===== src/rtl/ddfs_pkg.sv =====
// Shared types and constants for the DDFS block family.
// Sweeper state, configuration bundle and default widths.
package ddfs_pkg;

    localparam int DDFS_FREQ_WIDTH  = 32;
    localparam int DDFS_DWELL_WIDTH = 16;

    typedef enum logic [1:0] {
        IDLE,
        SWEEP,
        DONE
    } sweep_state_t;

    typedef struct packed {
        logic                        mode;
        logic [DDFS_FREQ_WIDTH-1:0]  start;
        logic [DDFS_FREQ_WIDTH-1:0]  stop;
        logic [DDFS_FREQ_WIDTH-1:0]  step;
        logic [DDFS_DWELL_WIDTH-1:0] dwell;
    } sweep_cfg_t;

endpackage


===== src/rtl/ddfs_dwell_timer.sv =====
// Loadable down-counter timing how long each sweep word is held.
// Saturates at zero; zero flag tells the sweeper to step.
module ddfs_dwell_timer
    import ddfs_pkg::*;
#(
    parameter int DWELL_WIDTH = DDFS_DWELL_WIDTH
) (
    input  logic                   clk,
    input  logic                   rst_n,
    input  logic                   load,
    input  logic [DWELL_WIDTH-1:0] value,
    input  logic                   enable,
    output logic                   zero
);

    logic [DWELL_WIDTH-1:0] count;

    always_ff @(posedge clk or negedge rst_n) begin
        if (!rst_n) begin
            count <= '0;
        end else if (load) begin
            count <= value;
        end else if (enable && (count != '0)) begin
            count <= count - 1'b1;
        end
    end

    assign zero = (count == '0);

endmodule


===== src/rtl/ddfs_freq_sweeper.sv =====
// Linear frequency sweep source feeding the DDFS frequency word.
// Single-shot or continuous, each word held a programmable dwell.
module ddfs_freq_sweeper
    import ddfs_pkg::*;
#(
    parameter int FREQ_WIDTH  = DDFS_FREQ_WIDTH,
    parameter int DWELL_WIDTH = DDFS_DWELL_WIDTH
) (
    input  logic                   i_clk,
    input  logic                   i_rst,
    input  logic                   i_start,
    input  logic                   i_abort,
    input  logic                   i_mode,
    input  logic [FREQ_WIDTH-1:0]  i_start_freq,
    input  logic [FREQ_WIDTH-1:0]  i_stop_freq,
    input  logic [FREQ_WIDTH-1:0]  i_step,
    input  logic [DWELL_WIDTH-1:0] i_dwell,
    output logic [FREQ_WIDTH-1:0]  o_freq_control,
    output logic                   o_freq_valid,
    output logic                   o_busy,
    output logic                   o_done
);

    sweep_state_t           state, state_nxt;
    sweep_cfg_t             cfg, cfg_nxt;
    logic [FREQ_WIDTH-1:0]  freq, freq_nxt;
    logic                   valid, valid_nxt;
    logic                   busy, busy_nxt;
    logic                   done, done_nxt;
    logic                   tmr_load, tmr_enable, tmr_zero;
    logic [DWELL_WIDTH-1:0] tmr_value, dwell_eff;
    logic [FREQ_WIDTH:0]    sum;
    logic                   in_range;

    ddfs_dwell_timer #(
        .DWELL_WIDTH(DWELL_WIDTH)
    ) u_timer (
        .clk   (i_clk),
        .rst_n (i_rst),
        .load  (tmr_load),
        .value (tmr_value),
        .enable(tmr_enable),
        .zero  (tmr_zero)
    );

    assign dwell_eff = (i_dwell == '0) ? DWELL_WIDTH'(1) : i_dwell;
    // Carry-out counts as past the stop word, so the sweep never wraps.
    assign sum      = {1'b0, freq} + {1'b0, cfg.step};
    assign in_range = !sum[FREQ_WIDTH] &&
                      (sum[FREQ_WIDTH-1:0] <= cfg.stop);

    always_comb begin
        state_nxt  = state;
        cfg_nxt    = cfg;
        freq_nxt   = freq;
        valid_nxt  = 1'b0;
        busy_nxt   = busy;
        done_nxt   = 1'b0;
        tmr_load   = 1'b0;
        tmr_enable = 1'b0;
        tmr_value  = cfg.dwell - DWELL_WIDTH'(1);
        unique case (state)
            IDLE: begin
                if (i_start && !i_abort) begin
                    cfg_nxt.mode  = i_mode;
                    cfg_nxt.start = i_start_freq;
                    cfg_nxt.stop  = i_stop_freq;
                    cfg_nxt.step  = i_step;
                    cfg_nxt.dwell = dwell_eff;
                    state_nxt     = SWEEP;
                    freq_nxt      = i_start_freq;
                    valid_nxt     = 1'b1;
                    busy_nxt      = 1'b1;
                    tmr_load      = 1'b1;
                    tmr_value     = dwell_eff - DWELL_WIDTH'(1);
                end
            end
            SWEEP: begin
                if (i_abort) begin
                    state_nxt = IDLE;
                    busy_nxt  = 1'b0;
                end else if (!tmr_zero) begin
                    tmr_enable = 1'b1;
                end else if (in_range) begin
                    freq_nxt  = sum[FREQ_WIDTH-1:0];
                    valid_nxt = 1'b1;
                    tmr_load  = 1'b1;
                end else if (cfg.mode) begin
                    freq_nxt  = cfg.start;
                    valid_nxt = 1'b1;
                    tmr_load  = 1'b1;
                end else begin
                    state_nxt = DONE;
                    busy_nxt  = 1'b0;
                    done_nxt  = 1'b1;
                end
            end
            DONE: begin
                state_nxt = IDLE;
            end
            default: begin
                state_nxt = IDLE;
                busy_nxt  = 1'b0;
            end
        endcase
    end

    always_ff @(posedge i_clk or negedge i_rst) begin
        if (!i_rst) begin
            state <= IDLE;
            cfg   <= '0;
            freq  <= '0;
            valid <= 1'b0;
            busy  <= 1'b0;
            done  <= 1'b0;
        end else begin
            state <= state_nxt;
            cfg   <= cfg_nxt;
            freq  <= freq_nxt;
            valid <= valid_nxt;
            busy  <= busy_nxt;
            done  <= done_nxt;
        end
    end

    assign o_freq_control = freq;
    assign o_freq_valid   = valid;
    assign o_busy         = busy;
    assign o_done         = done;

endmodule


===== config.mk =====
export PLATFORM = asap7
export DESIGN_NAME = ddfs_freq_sweeper
export DESIGN_NICKNAME = d
export VERILOG_FILES = /design/src/rtl/ddfs_pkg.sv /design/src/rtl/ddfs_dwell_timer.sv /design/src/rtl/ddfs_freq_sweeper.sv
export SDC_FILE = /design/constraint.sdc
export NUM_CORES = 1
export LEC_CHECK = 0
export BUFFER_PORTS_ARGS = -buffer_cell BUFx2_ASAP7_75t_R
export CAP_MARGIN = 15
export CORE_ASPECT_RATIO = 1.2
export CORE_UTILIZATION = 50
export CORNER = BC
export CTS_CLUSTER_DIAMETER = 40
export CTS_CLUSTER_SIZE = 8
export DETAILED_ROUTE_END_ITERATION = 8
export PLACE_DENSITY = 0.72
export SKIP_CTS_REPAIR_TIMING = 1
export SLEW_MARGIN = 15
export SYNTH_ARGS = -nofsm -noshare
export SYNTH_HDL_FRONTEND = slang
export SYNTH_SLANG_ARGS = --single-unit

===== constraint.sdc =====
# times in ps, capacitances in fF
create_clock -name i_clk -period 420 [get_ports i_clk]
set_clock_uncertainty 20 [all_clocks]
set_input_delay 126 -clock i_clk [delete_from_list [all_inputs] [get_ports i_clk]]
set_output_delay 126 -clock i_clk [all_outputs]
set_load 3 [all_outputs]

# Yosys cells after proc, flatten, opt, wreduce, memory -nomap -nowiden
# Index checks and enable logic that the tools add are counted.
# classes
n_addsub	4
bitwise_logic	1
n_mux	37
eq_ne	9
n_reduce_logical	15
magnitude_cmp	1
# ops
cell	n
two-way mux 32 bit	5
two-way mux 16 bit	5
one-hot mux 32 bit (2 select lines)	1
subtractor 16 x 1 -> 16 bit, second input constant	3
adder 32 x 32 -> 33 bit	1
less-or-equal comparator 32 bit	1
logical NOT 16 bit	2
two-way mux 1 bit	18
nonzero test 16 bit	1
inequality test 3 bit, second input constant	4
two-way mux 2 bit	5
AND reduction 5 bit	2
inequality test 2 bit, second input constant	3
one-hot mux 2 bit (2 select lines)	1
AND reduction 4 bit	1
nonzero test 2 bit	2
logical AND 1 bit	3
one-hot mux 1 bit (3 select lines)	1
equality test 2 x 1 -> 1 bit, second input constant	1
equality test 2 bit, second input constant	1
logical NOT 1 bit	2
logical NOT 2 bit	1
one-hot mux 1 bit (2 select lines)	1
AND reduction 2 bit	1
inverter 1 bit	1
# totals
reg_bits	166
wordCells	78
input_bits	117

# Longest topological paths before layout
# Gate-level depths: netlist (run 1).
# logic_depth
ltp_word	8
mapped_depth	18

# Cells and area by module
# A second synthesis (run 1) with hierarchy kept.
# unflattened
hier_cells	1418
area_unflattened_um2	194.468
# modules_own_cells
module	cells_each	instances	seq_area_each_um2	area_per_inst_um2
ddfs_freq_sweeper	1292	1	56.862	174.931
ddfs_dwell_timer	126	1	6.065	19.537

# Worst setup path before layout (run 1)
# Ideal clock, no wire load.
# synth_timing
path_kind	register to register
from	register freq[1] (netlist: o_freq_control[1])
to	register freq[24] (netlist: o_freq_control[24])
t_required_ps	384.4
path_stages_with_launch	19
period_less_slack_ps	467.9
setup_ps	15.6
t_arrival_ps	432.3
setup_slack_ps	-47.9
path_cell_list	DFFASRHQNx1 -> INVx1 -> FAx1 -> OAI21x1 -> AO211x2 -> AND2x2 -> AO221x1 -> AO21x1 -> AO221x2 -> XNOR2x1 -> OR4x1 -> OR4x1 -> OA33x2 -> AO31x2 -> BUFx3 -> BUFx4f -> AO21x1 -> AO21x1 -> AOI22x1
# synth_between
elab_chain_len	7
word_cells_on_any_way	10
# synth_lines
element	line	source
start: declaration	ddfs_freq_sweeper.sv:26	logic [FREQ_WIDTH-1:0] freq, freq_nxt;
start signal: assignment	ddfs_freq_sweeper.sv:119	freq <= freq_nxt;
adder 32 x 32 -> 33 bit (*)	ddfs_freq_sweeper.sv:48	assign sum = {1'b0, freq} + {1'b0, cfg.step};
less-or-equal comparator 32 bit or logical NOT 1 bit (tied branches)	ddfs_freq_sweeper.sv:50, ddfs_freq_sweeper.sv:49	
logical AND 1 bit	ddfs_freq_sweeper.sv:49	assign in_range = !sum[FREQ_WIDTH] &&
two-way mux 32 bit	ddfs_freq_sweeper.sv:84	end else if (in_range) begin
two-way mux 32 bit	ddfs_freq_sweeper.sv:82	end else if (!tmr_zero) begin
two-way mux 32 bit	ddfs_freq_sweeper.sv:79	if (i_abort) begin
one-hot mux 32 bit (2 select lines)	ddfs_freq_sweeper.sv:62	unique case (state)
# Every way passes the cells marked *; elsewhere a longest branch is shown, timed or not. The select of a mux whose other input is x is not followed.
# A chain may end at the register's enable or synchronous reset.

# Final worst setup path (run 1)
# layout_timing
from	register freq[1] (netlist: o_freq_control[1])
to	register u_timer.count[12]
# layout_between
elab_chain_len	8
word_cells_on_any_way	10
# layout_lines
element	line	source
adder 32 x 32 -> 33 bit (*)	ddfs_freq_sweeper.sv:48	
less-or-equal comparator 32 bit or logical NOT 1 bit (tied branches)	ddfs_freq_sweeper.sv:50, ddfs_freq_sweeper.sv:49	
logical AND 1 bit (*)	ddfs_freq_sweeper.sv:49	
two-way mux 1 bit (*)	ddfs_freq_sweeper.sv:84	
two-way mux 1 bit (*)	ddfs_freq_sweeper.sv:82	
two-way mux 1 bit (*)	ddfs_freq_sweeper.sv:79	
one-hot mux 1 bit (2 select lines) (*)	ddfs_freq_sweeper.sv:62	
two-way mux 16 bit or nonzero test 2 bit (tied branches)	-	
end signal: assignment	ddfs_dwell_timer.sv:22	count <= value;
end signal: assignment	ddfs_dwell_timer.sv:24	count <= count - 1'b1;
end: declaration	ddfs_dwell_timer.sv:16	logic [DWELL_WIDTH-1:0] count;
# Every way passes the cells marked *; elsewhere a longest branch is shown, timed or not.

==> results of run 1 <==
## cells in the final DEF (no fill, tap or decap), types with 65 or more instances in the layout
| cell | instances |
|---|---|
| BUFx2 | 155 |
| AND2x2 | 93 |
| TIEHIx1 | 166 |
| DFFASRHQNx1 | 166 |
| AO21x1 | 212 |
| NOR2x1 | 107 |
| NAND2x1 | 72 |
| BUFx3 | 272 |
| INVx1 | 115 |
| XNOR2x2 | 65 |
## area by class of cell
type / count / area [µm²]
Multi-Input combinational cell: 1130 / 124
Clock inverter: 9 / 1.02
Timing Repair Buffer: 459 / 40.7
Fill cell: 2119 / 141
Tie cell: 166 / 7.26
Tap cell: 160 / 4.67
Sequential cell: 166 / 62.9
Clock buffer: 23 / 6.01
Inverter: 118 / 5.25
## flip-flops by register name, indices dropped and copies added (netlist names)
register,flops
o_freq_valid,1
state,2
u_timer.count,16
o_done,1
o_freq_control,32
o_busy,1
cfg,113
## layer usage
layer | track usage | vias to the layer above | share of wire
M1 | - | 6245 | -
M2 | 0.289 | 9331 | 0.33
M3 | 0.283 | 1296 | 0.52
M4 | 0.0374 | 147 | 0.12
M5 | 0.0314 | 4 | 0.030
M6 | 0.000383 | 2 | 0.00037
M7 | 0.00153 | - | 0.0013
## kinds of logic after synthesis
family	share of synthesized area
xor+xnor	0.0903
fa+ha+maj	0.0174
flops	0.315
simple gates	0.230
buf+inv	0.0667
other cells	0.000219
compound gates	0.280
## per-stage QoR
stage	power, mW	setup TNS, ps	utilization
after floorplan	4.34	-1694	-
after global placement	5.50	-2309	0.613
after detailed placement	5.53	-2550	0.613
after CTS	6.24	-2993	0.631
after global routing	6.73	-3369	0.641
final	6.56	-2852	0.641
## worst min-delay path: stages (launching register included)
cell         delay [ps]
DFFASRHQNx1          38
INVx1                 7
AO21x1               14
## power breakdown
group          internal (mW)  leakage [nW]  switching [mW]
sequential             0.767          19.2           0.202
clock                  0.419          6.54           0.278
combinational           2.64           125            2.26
## worst paths after layout
kind / start / end / slack, ps / cells past startpoint
setup / recovery: o_freq_control[1] / u_timer.count[12] / -62 / 15
hold / removal: o_busy / o_busy / 27 / 2
setup reg to reg: o_freq_control[1] / u_timer.count[12] / -62 / 15
hold reg to reg: o_busy / o_busy / 27 / 2
max in group asynchronous: i_rst / o_freq_control[25] / 214 / 2
min in group asynchronous: i_rst / cfg[85] / 63 / 1
==> summary.md, run 1 <==
| Metric | Value |
|---|---|
| Synth Register Bits | `166` |
| Share of the synthesized area in the top cell type | `0.315` |
| Final net count | `2176` |
| Worst-skew pair later-pin latency | `69 ps` |
| Clk sink count | `166` |
| Worst VDD drop | `9.61 mV` |
| RSZ-0062 raised after global routing | `true` |
| Leak | `151 nW` |
| Setup CP Type | `register to register` |
| Site Rows | `80` |
| Initial Util | `0.509` |
| Antenna diode count | `0` |
| Seq/Total Area, Yosys | `0.315` |
| Initial DRC Count | `413` |
| Worst Setup End Kind | `register` |
| GP Congestion | `0.631` |
| Power Density | `26100 nW/µm²` |
| Syn avg cell area | `0.132 µm²` |
| Routed length on M2 | `approximately 1800 µm` |
| Post-route insts no fill | `2231` |
| Synth area leader | `DFFASRHQNx1` |
| Clk slew on worst S/H paths | `11 ps` |
| Cells after synthesis | `around 1500` |
| Failing checks | `negative setup slack` |
| Chip Height | `roughly 24 µm` |
| M4 WL | `between 600 and 700 µm` |
| Final instance area | `252 µm²` |
| CTS tree | `built` |
| # IOs | `152` |
| Final Hold Fails | `0` |
| Final hold slack | `27.2 ps` |
| Die width | `20.3 µm` |
| Measured slew at the worst slew-check pin | `219 ps` |
| IO Port Bufs | `151` |
| Vias per cell | `7.63` |
| Placed insts | `about 2200` |
| Setup ws final | `-62.1 ps` |
| Die area | `484 µm²` |
| Count of pins over their slew limit | `0` |
| HP Class | `register to register` |
| Final setup fails | `53` |
| Placed cell area | `241 µm²` |
| Post-Route WL | `between 5000 and 6000 µm` |
| Period utilisation layout | `1.15` |
| Routed wire per std cell | `between 2 and 2.5 µm` |
| WP buf/inv | `1` |
| Grt ovf | `0` |
| DR pass1 iterations | `5` |
| Post-synth top cells | `212 x AO21x1, 166 x DFFASRHQNx1, 117 x INVx1` |
| Max-cap violations | `0` |
| Post-DP HPWL | `4080 µm` |
| CTS H-tree lvls | `4` |
| Layout cell share with drive strength beyond 1 | `0.435` |
| Most common cell in the netlist | `AO21x1` |
| CP cell instances | `OA211x2 > OR5x1 > AO21x1 > AO21x2 > NAND2x2 > OA211x2 > AND5x1 > AND2x2 > AND4x1 > AO32x1 > OA31x2 > OA21x2 > BUFx2 > AO221x1 > AO32x1` |
| Async set or reset register ratio after synthesis | `1.00` |
| Pre-CTS setup slack | `-54.9 ps` |
| Unique masters post-synth | `49` |
| Via count | `17000` |
| Remaining DRCs | `0` |
| Status | `finished, violations left` |
| M3 wire length | `2820 µm` |
| CP peak stage delay | `51 ps` |
| Fin crit period | `482 ps` |
| Core Footprint | `around 390 µm²` |
| TritonCTS buffer count | `17` |
| CP required | `447 ps` |
| Top FF cell, synth | `DFFASRHQNx1` |
| Post-Syn Area | `200 µm²` |
| Worst endpoint data arrival time | `509 ps` |
| Vias in the first global route | `15200` |
| Worst path top cell family by delay | `compound AO/OA/AOI/OAI gates` |
| Highest-delay cell along the critical path | `DFFASRHQNx1` |
| Worst rel slew slack | `0.316` |
| Clock root cell | `BUFx8` |
| Worst-path maximum fanout | `7` |
| Gr usage total | `0.132` |
| Synth area leaders | `DFFASRHQNx1 31%, AO21x1 9.3%, XNOR2x2 5.2%` |
| FMAX | `2070 MHz` |
| Largest net degree at the start of global routing | `73` |
| Global-route wire length before repair | `8040 µm` |
| Worst setup SP type | `register` |
| Synthesis Warnings | `1` |
| Clk buf depth | `2` |
| Syn-to-layout area delta | `25.9%` |
| ANT nets after route | `0` |
No activity file was read; power rests on OpenSTA's default activity.
==> run 2: changes to the inputs <==
ABC_AREA = 1   (was unset)
==> run 2 against run 1 <==
Net effect: the flow still finishes with violations (negative setup slack); combinational power decreased by 22%; die area grew 1.7%; non-clock buffer count rose by 14; cell count increased by 9.6%; core utilization rose by 0.91 points; power shrank 18%; global-route usage is 0.89 points lower; critical path type unchanged; highest routed layer is now M5.
==> summary.md, run 2 <==
| Metric | Value |
|---|---|
| FMAX | `2150 MHz (+3.8%)` |
| Highest-delay cell along the critical path | `DFFASRHQNx1` |
| Routed wire per std cell | `2.04 µm (-17%)` |
| TritonCTS buffer count | `17 (unchanged)` |
| Antenna diode count | `0 (unchanged)` |
| ANT nets after route | `0 (unchanged)` |
| Vias in the first global route | `15400 (+1.3%)` |
| Synth area leaders | `DFFASRHQNx1 31%, NOR2x1 8.8%, AOI21x1 8.5%` |
| Global-route wire length before repair | `7680 µm (-4.5%)` |
| Power Total | `5.37 mW (-18%)` |
| Worst-path maximum fanout | `6 (-1)` |
| Largest Register | `cfg` |
| Clk sink count | `166 (unchanged)` |
| Cells after synthesis | `1682 (+11%)` |
| # IOs | `152 (unchanged)` |
| Synth Register Bits | `166 (unchanged)` |
| Final Util | `0.650 (+0.00906)` |
| CP peak stage delay | `55 ps (+4 ps)` |
| Start of the worst register-to-register path | `cfg[21]` |
| Layout cell share with drive strength beyond 1 | `0.351 (-0.0834)` |
| Worst-skew pair later-pin latency | `63 ps (-6 ps)` |
| Max-cap violations | `0 (unchanged)` |
| CTS H-tree lvls | `4 (unchanged)` |
| Gr usage total | `0.123 (-0.00893)` |
| Post-Syn Area | `204 µm² (+1.8%)` |
| Setup ws final | `-44.4 ps (+17.8 ps)` |
| Chip Height | `24.1 µm (+0.84%)` |
| Placed cell area | `249 µm² (+3.6%)` |
| Hold Path Sink | `o_busy` |
| Initial Util | `0.507 (-0.00160)` |
| Syn avg cell area | `0.121 µm² (-8.4%)` |
| Fin crit period | `464 ps (-17.8 ps)` |
| Site Rows | `81 (+1.3%)` |
| Worst VDD drop | `6.01 mV (-38%)` |
| Syn-to-layout area delta | `28.1%` |
| CP required | `455 ps (+8 ps)` |
| Synthesis Warnings | `1 (unchanged)` |
| Final hold slack | `27.8 ps (+0.622 ps)` |
| Worst setup SP type | `register` |
| Measured slew at the worst slew-check pin | `193 ps (-25.9 ps)` |
| Post-synth top cells | `256 x INVx1, 204 x NOR2x1, 192 x NAND2x1` |
| Clk slew on worst S/H paths | `10 ps (about the same)` |
| Status | `finished, violations left` |
| IO Port Bufs | `151 (unchanged)` |
| Unique masters post-synth | `36 (-27%)` |
| Final net count | `2389 (+9.8%)` |
| Min-Delay Startpoint | `o_busy` |
| Most frequent cells in the layout | `286 x BUFx3, 251 x INVx1, 183 x NAND2x1, 180 x NOR2x1` |
| Period utilisation layout | `1.11 (-0.0423)` |
| CTS tree | `built` |
| GP Congestion | `0.597 (-5.4%)` |
| Worst rel slew slack | `0.397 (+0.0808)` |
| Worst Setup End Kind | `register` |
| Count of pins over their slew limit | `0 (unchanged)` |
| Worst path most repeated cell | `AOI21x1` |
| DR pass1 iterations | `4 (-1)` |
| Clk buf depth | `2 (unchanged)` |
| Final Hold Fails | `0 (unchanged)` |
| Final setup fails | `53 (unchanged)` |
| Leak | `151 nW (-0.19%)` |
| R2R depth | `23 (+8)` |
| Core Footprint | `402 µm² (+2.2%)` |
| Vias per cell | `6.74 (-12%)` |
| Via count | `16500 (-3.1%)` |
| Final instance area | `261 µm² (+3.6%)` |
| Post-synthesis compound-gate area fraction | `0.263 (-0.0174)` |
| Largest register FFs | `113 (unchanged)` |
| Hold path depth | `3 (+1)` |
| Grt ovf | `0 (unchanged)` |
| Final setup TNS | `-1974 ps (+878 ps)` |
| Post-DP HPWL | `3850 µm (-5.7%)` |
| R2r endpoint | `o_freq_control[15]` |
| Remaining DRCs | `0 (unchanged)` |
| Most common cell in the netlist | `INVx1` |
| Most common cell after layout, fill and taps aside | `BUFx3` |
| Setup CP Type | `register to register` |
| CP cell instances | `XOR2x2 > NAND2x2 > NOR2x1 > NAND2x1 > AOI21x1 > OAI21x1 > AOI21x1 > NAND2x1 > AOI21x1 > OAI21x1 > NAND2x1 > NOR3x1 > BUFx3 > NAND2x2 > NAND2x1 > NOR2x1 > AOI21x1 > NOR2x2 > BUFx6f > BUFx12f > OA21x2 > AOI21x1 > AOI21x1` |
| Die area | `492 µm² (+1.7%)` |
| Failing checks | `negative setup slack` |
| Largest family of logic cells by synthesized area | `simple AND/OR/NAND/NOR gates` |
| Synth area leader | `DFFASRHQNx1` |
| Simple-gate area share of the yosys netlist | `0.268 (+0.0374)` |
| Async set or reset register ratio after synthesis | `1.00 (unchanged)` |
| Flop-to-flop setup slack | `-44 ps (+18 ps)` |
| Adder-Cell Fraction of Synth Area | `0.00874 (-0.00869)` |
| Clock root cell | `BUFx8` |
| Die width | `20.4 µm (+0.82%)` |
| Seq/Total Area, Yosys | `0.309 (-0.00566)` |
| Initial DRC Count | `217 (-47%)` |
| Largest net degree at the start of global routing | `78 (+6.8%)` |
| Top FF cell, synth | `DFFASRHQNx1` |
| Power Density | `20600 nW/µm² (-21%)` |
| Xor and xnor fraction of the mapped netlist area | `0.0677 (-0.0225)` |
| Worst endpoint data arrival time | `499 ps (-10 ps)` |
| RSZ-0062 raised after global routing | `true` |
| HP Class | `register to register` |
| Post-Route WL | `5000 µm (-8.5%)` |
| Share of the synthesized area in the top cell type | `0.309 (-0.00566)` |
run 2: cell count changes after synthesis, sizes merged, moves of 50 or more:
cell and change:
AND3 +50, AO21 -74, AOI21 +108, INV +142, NAND2 +130, NOR2 +100, OAI21 +83, OR3 -56
XNOR2 -53
run 2: cells by family after synthesis:
group           count (synthesis)
fa+ha+maj                      13
xor+xnor                       86
flops                         166
other cells                     1
compound gates                501
buf+inv                       328
simple gates                  587
run 2: how the worst max path moves through the flow:
stage | from | endpoint | depth (start not counted)
final | cfg[21] | o_freq_control[15] | 23
after global placement | o_freq_control[0] | u_timer.count[2] | 24
after global routing | o_freq_control[0] | o_freq_control[18] | 24
after CTS | o_freq_control[0] | u_timer.count[15] | 24
after detailed placement | o_freq_control[0] | u_timer.count[3] | 24
after floorplan | cfg[16] | u_timer.count[8] | 24
run 2: cell type report:
| cell class | instances | area [µm²] |
|---|---|---|
| multi-input combinational | 1187 | 126 |
| timing repair buffer | 473 | 41.8 |
| clock inverter | 6 | 0.496 |
| sequential | 166 | 62.9 |
| inverter | 260 | 11.5 |
| tie | 166 | 7.26 |
| clock buffer | 26 | 6.39 |
| tap | 162 | 4.72 |
| fill | 2197 | 141 |
run 2: where the power goes:
group	leakage [nW]	internal, mW	total, mW	switching (mW)
Clock	6.60	0.432	0.698	0.266
Combinational	125	1.82	3.84	2.02
Sequential	19.2	0.713	0.838	0.125
Total	151	2.96	5.37	2.41
run 2: routing by layer:
metal	wire length (µm)	track usage	vias up
M6	0	0	0
M2	1690	0.270	9057
M3	2710	0.273	912
M1	-	-	6407
M4	467	0.0239	119
M7	0	0	-
M5	136	0.0305	0
run 2: per-stage QoR:
stage	setup WS (ps)	cells
after floorplan	-54.0	1847
after global placement	-34.9	2385
after detailed placement	-40.6	2385
after CTS	-46.4	2417
after global routing	-57.8	2446
final	-44.4	2446
run 2: critical path, delay by kind of cell, from the launching register on:
kind | cells | cell delay [ps]
AOI/OAI and AO/OA | 9 | 150
xor gates and xnor gates | 1 | 33
DFF | 1 | 55
buffers and inverters | 3 | 52
and+or+nand+nor | 10 | 135
